[config.mk]
export PLATFORM = asap7
export DESIGN_NAME = timer_port_arbiter
export DESIGN_NICKNAME = d
export VERILOG_FILES = /design/src/rtl/timer_port_arbiter.sv
export SDC_FILE = /design/constraint.sdc
export NUM_CORES = 1
export LEC_CHECK = 0
export BUFFER_PORTS_ARGS = -buffer_cell BUFx2_ASAP7_75t_R
export CORE_MARGIN = 1.5
export CORE_UTILIZATION = 28
export CORNER = WC
export DETAILED_ROUTE_END_ITERATION = 10
export PLACE_DENSITY = 0.67
export SLEW_MARGIN = 10
export SYNTH_ARGS = -nofsm -noshare
export SYNTH_HDL_FRONTEND = slang
export SYNTH_SLANG_ARGS = --single-unit
[constraint.sdc]
# times in ps, capacitances in fF
create_clock -name clk_i -period 730 [get_ports clk_i]
set_input_delay 73 -clock clk_i [delete_from_list [all_inputs] [get_ports clk_i]]
set_output_delay 73 -clock clk_i [all_outputs]
set_load 3 [all_outputs]
[src/rtl/timer_port_arbiter.sv]
// Arbitrates NR_REQ requester ports onto a single timer register port.
// Round-robin when unlocked; a granted requester may hold a lock that times out.
module timer_port_arbiter #(
  parameter int NR_REQ       = 2,
  parameter int ADDR_WIDTH   = 64,
  parameter int LOCK_TIMEOUT = 16
) (
  input  logic                                clk_i,
  input  logic                                rst_ni,
  input  logic [NR_REQ-1:0]                   req_i,
  input  logic [NR_REQ-1:0]                   we_i,
  input  logic [NR_REQ-1:0]                   lock_i,
  input  logic [NR_REQ-1:0][ADDR_WIDTH-1:0]   addr_i,
  input  logic [NR_REQ-1:0][63:0]             wdata_i,
  output logic [NR_REQ-1:0]                   gnt_o,
  output logic [NR_REQ-1:0]                   rvalid_o,
  output logic [63:0]                         rdata_o,
  output logic                                lock_err_o,
  output logic                                en_o,
  output logic                                we_o,
  output logic [ADDR_WIDTH-1:0]               address_o,
  output logic [63:0]                         wdata_o,
  input  logic [63:0]                         rdata_i
);

  localparam int IDX_W = $clog2(NR_REQ);

  typedef enum logic {UNLOCKED, LOCKED} state_e;

  state_e             state_q, state_d;
  logic [IDX_W-1:0]   rr_q, rr_d;
  logic [IDX_W-1:0]   owner_q, owner_d;
  logic [7:0]         idle_q, idle_d;
  logic [IDX_W-1:0]   resp_idx_q;
  logic               resp_vld_q;
  logic [63:0]        rdata_q;
  logic               lock_err_q, lock_err_d;

  logic               gnt_vld;
  logic [IDX_W-1:0]   gnt_idx;
  logic [IDX_W-1:0]   cand;

  function automatic logic [IDX_W-1:0] next_idx(input logic [IDX_W-1:0] idx);
    return (idx == IDX_W'(NR_REQ - 1)) ? '0 : idx + 1'b1;
  endfunction

  always_comb begin
    // NOTE: every comb output gets a default first so no path leaves it unassigned (no latches).
    state_d    = state_q;
    rr_d       = rr_q;
    owner_d    = owner_q;
    idle_d     = idle_q;
    lock_err_d = 1'b0;
    gnt_vld    = 1'b0;
    gnt_idx    = '0;
    cand       = '0;

    unique case (state_q)
      UNLOCKED: begin
        for (int i = 0; i < NR_REQ; i++) begin
          cand = IDX_W'((int'(rr_q) + i) % NR_REQ);
          if (!gnt_vld && req_i[cand]) begin
            gnt_vld = 1'b1;
            gnt_idx = cand;
          end
        end
        if (gnt_vld) begin
          rr_d = next_idx(gnt_idx);
          if (lock_i[gnt_idx]) begin
            state_d = LOCKED;
            owner_d = gnt_idx;
            idle_d  = '0;
          end
        end
      end
      LOCKED: begin
        // Non-owners stall, including the cycle in which the lock is released.
        if (req_i[owner_q]) begin
          gnt_vld = 1'b1;
          gnt_idx = owner_q;
          idle_d  = '0;
          if (!lock_i[owner_q]) begin
            state_d = UNLOCKED;
            rr_d    = next_idx(owner_q);
          end
        end else if (idle_q == 8'(LOCK_TIMEOUT - 1)) begin
          state_d    = UNLOCKED;
          idle_d     = '0;
          rr_d       = next_idx(owner_q);
          lock_err_d = 1'b1;
        end else begin
          idle_d = idle_q + 8'd1;
        end
      end
      default: state_d = UNLOCKED;
    endcase

    if (!rst_ni) gnt_vld = 1'b0;
  end

  always_ff @(posedge clk_i or negedge rst_ni) begin
    if (!rst_ni) begin
      state_q    <= UNLOCKED;
      rr_q       <= '0;
      owner_q    <= '0;
      idle_q     <= '0;
      resp_idx_q <= '0;
      resp_vld_q <= 1'b0;
      rdata_q    <= '0;
      lock_err_q <= 1'b0;
    end else begin
      // NOTE: non-blocking assignments so every register samples pre-edge values.
      state_q    <= state_d;
      rr_q       <= rr_d;
      owner_q    <= owner_d;
      idle_q     <= idle_d;
      resp_vld_q <= gnt_vld;
      resp_idx_q <= gnt_idx;
      lock_err_q <= lock_err_d;
      if (gnt_vld) rdata_q <= we_i[gnt_idx] ? 64'd0 : rdata_i;
    end
  end

  assign gnt_o      = gnt_vld ? (NR_REQ'(1) << gnt_idx) : '0;
  assign en_o       = gnt_vld;
  assign we_o       = gnt_vld & we_i[gnt_idx];
  assign address_o  = gnt_vld ? addr_i[gnt_idx] : '0;
  assign wdata_o    = gnt_vld ? wdata_i[gnt_idx] : '0;
  assign rvalid_o   = resp_vld_q ? (NR_REQ'(1) << resp_idx_q) : '0;
  assign rdata_o    = rdata_q;
  assign lock_err_o = lock_err_q;

endmodule

==> out/qor.txt <==
Largest family of logic cells by synthesized area -> simple AND/OR/NAND/NOR gates
Unrepaired setup endpoints after global routing -> false
GP Congestion -> 0.628
Xor-xnor portion of the synthesized cell area -> 0.00161
CP required -> 657 ps
Syn. warnings -> 1
Simple-gate area share of the yosys netlist -> 0.314
Total CTS buffers -> 9
Design area -> 139 um2
Top delay family on crit path -> buffers and inverters
Clock Pin Slew Worst Setup and Hold Paths -> 39 ps
Final count of pins violating max slew -> 0
Clock root buffer -> BUFx4
Wire length per cell -> 2.65 um
CTS HTree Levels -> 3
M2 WL -> 1210 um
Adder-cell share of the synthesized area -> 0
Max Buffers Root-to-Sink -> 2
First-pass iteration count of the detailed router -> 4
Crit-path max FO -> 89
Flops & latches, synth -> 78
Fmax -> 1.43 GHz
Hold Slack -> 7.45 ps
Chip height -> 21.9 um
# IOs -> 527
Worst Setup End Kind -> primary output
Worst skew pair latency -> 94 ps
R2r setup slk -> 198 ps
Max rail drop VDD -> 1340 uV
Final worst-path cycle share -> 0.956
DRC -> 0
Compound-gate portion of the synthesized area -> 0.242
Placed Instance Area -> 137 um2
Measured slew at the worst slew-check pin -> 224 ps
Average cell area after synthesis -> 0.114 um2
Die W -> 21.9 um
Routed length on M3 -> 1700 um
Setup TNS -> 0 ps
Crit path largest cell delay -> 116 ps
Leakage -> 1760 nW
Reg-to-Reg End -> rdata_o[48]
Die area -> 479 um2
CP bufs+invs -> 4
Vias after detailed routing -> 9986
Dpl hpwl -> 3280 um
Sequential element share of the synthesized area -> 0.296
Worst path cell trace -> INVx1 -> AO211x2 -> BUFx6f -> BUFx6f -> AND2x2 -> OA21x2 -> BUFx2
IO buf count -> 526
Worst reg2reg path startpoint -> state_q
Area grow syn2layout -> 39.0%
GRT overflow -> 0
DRT antenna net count -> 0
Status -> finished clean
Fin crit period -> 698 ps
Layout cell share with drive strength beyond 1 -> 0.709
Core ar. -> 351 um2
Initial core utilization -> 0.284
Cells after Synth -> 879
Post-synth cell types -> 33
DRT Wirelength -> 4000 um
CTS tree -> built
M4 Routed Length -> 748 um
First-pass GRT wire length -> 5710 um
Vias in the first global route -> 9255
Clock sink total -> 78
Hold WC Path Type -> in -> async
Worst Path Arrival -> 625 ps
Fin Clk Skew -> 6.48 ps
Mapped cell area -> 99.9 um2
Slew HR -> 0.301
Power Total -> 722 uW
Setup-failing EPs final -> 0
Cells on worst reg2reg path -> 6
Initial DRC count -> 217
Row count -> 69
Fin. Hold Viols -> 0
Startpoint class of the critical path -> register
Slowest-stage cell, CP -> DFFASRHQNx1
GRT Util Overall -> 0.0955
Number of fill cells in the layout -> 1804
Vias/cell -> 6.60
Pwr Density -> 5200 nW/um2
Max_cap viols -> 0
Final Net Count -> 1697
Pin count of the biggest net entering global routing -> 90
Critical path's most frequent cell -> BUFx6f
CP Class -> reg -> out
Diodes inserted -> 0
where the power goes:
part / internal, mW / switching, mW / total, mW
clock network: 0.0289 / 0.0382 / 0.0671
registers: 0.151 / 0.0151 / 0.166
logic: 0.227 / 0.260 / 0.489
stage by stage:
step                utilization  std cells  setup slack [ps]
detailed placement        0.389       1494               116
CTS                       0.395       1511              3.91
global placement          0.389       1494               125
finish                    0.395       1512              32.1
floorplan                     -        956               257
global route              0.395       1512              6.45
per-layer routing:
layer,GRT usage,vias to the layer above,part of all wire
M1,-,3773,-
M2,0.173,5004,0.30
M3,0.178,922,0.43
M4,0.0759,279,0.19
M5,0.0479,6,0.086
M6,0,2,0
M7,0,-,0
synth_stat cells:
cell type	count	share of area
AND2x2	263	0.23
AND3x1	69	0.060
AND4x1	2	0.0020
AND4x2	3	0.0035
AO211x2	3	0.0070
AO21x1	6	0.0053
AO221x1	3	0.0044
AO222x2	1	0.0018
AO22x1	2	0.0026
AO32x1	65	0.076
AOI211x1	1	0.0018
AOI21x1	1	0.0012
AOI22x1	1	0.0015
BUFx2	132	0.096
BUFx3	5	0.0044
BUFx4f	5	0.0058
BUFx6f	3	0.0044
DFFASRHQNx1	78	0.30
INVx1	78	0.034
INVx2	1	0.00058
NAND2x1	6	0.0053
NOR2x1	4	0.0035
NOR3x1	1	0.0016
OA21x2	134	0.14
OAI21x1	2	0.0023
OAI22x1	1	0.0015
OR2x2	1	0.00088
OR2x4	1	0.0012
OR3x1	2	0.0018
OR4x2	2	0.0023
OR5x1	1	0.0012
TIEHIx1	1	0.00044
XNOR2x2	1	0.0016
registers in the layout, summed over array words and instances, names as in the netlist:
| signal | count |
|---|---|
| resp_vld_q | 1 |
| state_q | 1 |
| rr_q | 1 |
| idle_q | 8 |
| owner_q | 1 |
| resp_idx_q | 1 |
| rdata_o | 64 |
| lock_err_o | 1 |
cell usage in the layout (no fill, tap or decap), types with 2 or more instances in the layout:
cell type,n
AND3x1,69
BUFx3,5
INVx3,2
OR4x2,2
AO21x1,6
AO22x1,2
OA21x2,134
BUFx2,533
TIEHIx1,78
INVx1,77
AND4x1,2
BUFx6f,6
OAI21x1,2
AO211x2,3
NAND2x1,6
AND2x2,263
INVx5,2
INVx4,2
OR3x1,2
AO221x1,3
BUFx4,9
AO32x1,65
BUFx5,3
AND4x2,3
NOR2x1,4
DFFASRHQNx1,78
area by class of cell:
class                      instances  area [um2]  area share
multi-input combinational        576        55.7       0.401
timing repair buffer             547        40.5       0.292
sequential                        78        29.6       0.213
tap                              138        4.02      0.0290
inverter                          79        3.54      0.0255
tie                               78        3.41      0.0246
clock buffer                      11        1.30     0.00935
clock inverter                     5       0.700     0.00504
cells by family (layout without fill, tap and decap cells):
family          count (synthesis)  in the layout
simple gates                  355            355
buf+inv                       224            642
compound gates                220            220
flops                          78             78
other cells                     1             78
xor+xnor                        1              1
how the worst max path moves through the flow:
stage	start	to	slack, ps	cells after the start
global placement	state_q	address_o[30]	125	7
floorplan	owner_q	wdata_o[54]	257	7
global route	state_q	address_o[30]	6	7
detailed placement	state_q	address_o[30]	116	7
finish	state_q	address_o[30]	32	7
CTS	state_q	address_o[30]	4	7
timing repair:
action | CTS | global route
hold endpoints to repair | 23 | 0
hold buffers | 1 | 0
setup endpoints to repair | 0 | 83
gates resized for setup | 0 | 0
setup buffers | 0 | 1
worst reg2reg max path: cells and delay by family (launching register included):
family | cells | stage delay [ps]
and+or+nand+nor | 2 | 103
DFF | 1 | 116
buffers and inverters | 2 | 154
AOI/OAI and AO/OA | 2 | 130
Note: power is estimated with default switching activity, not from simulation.
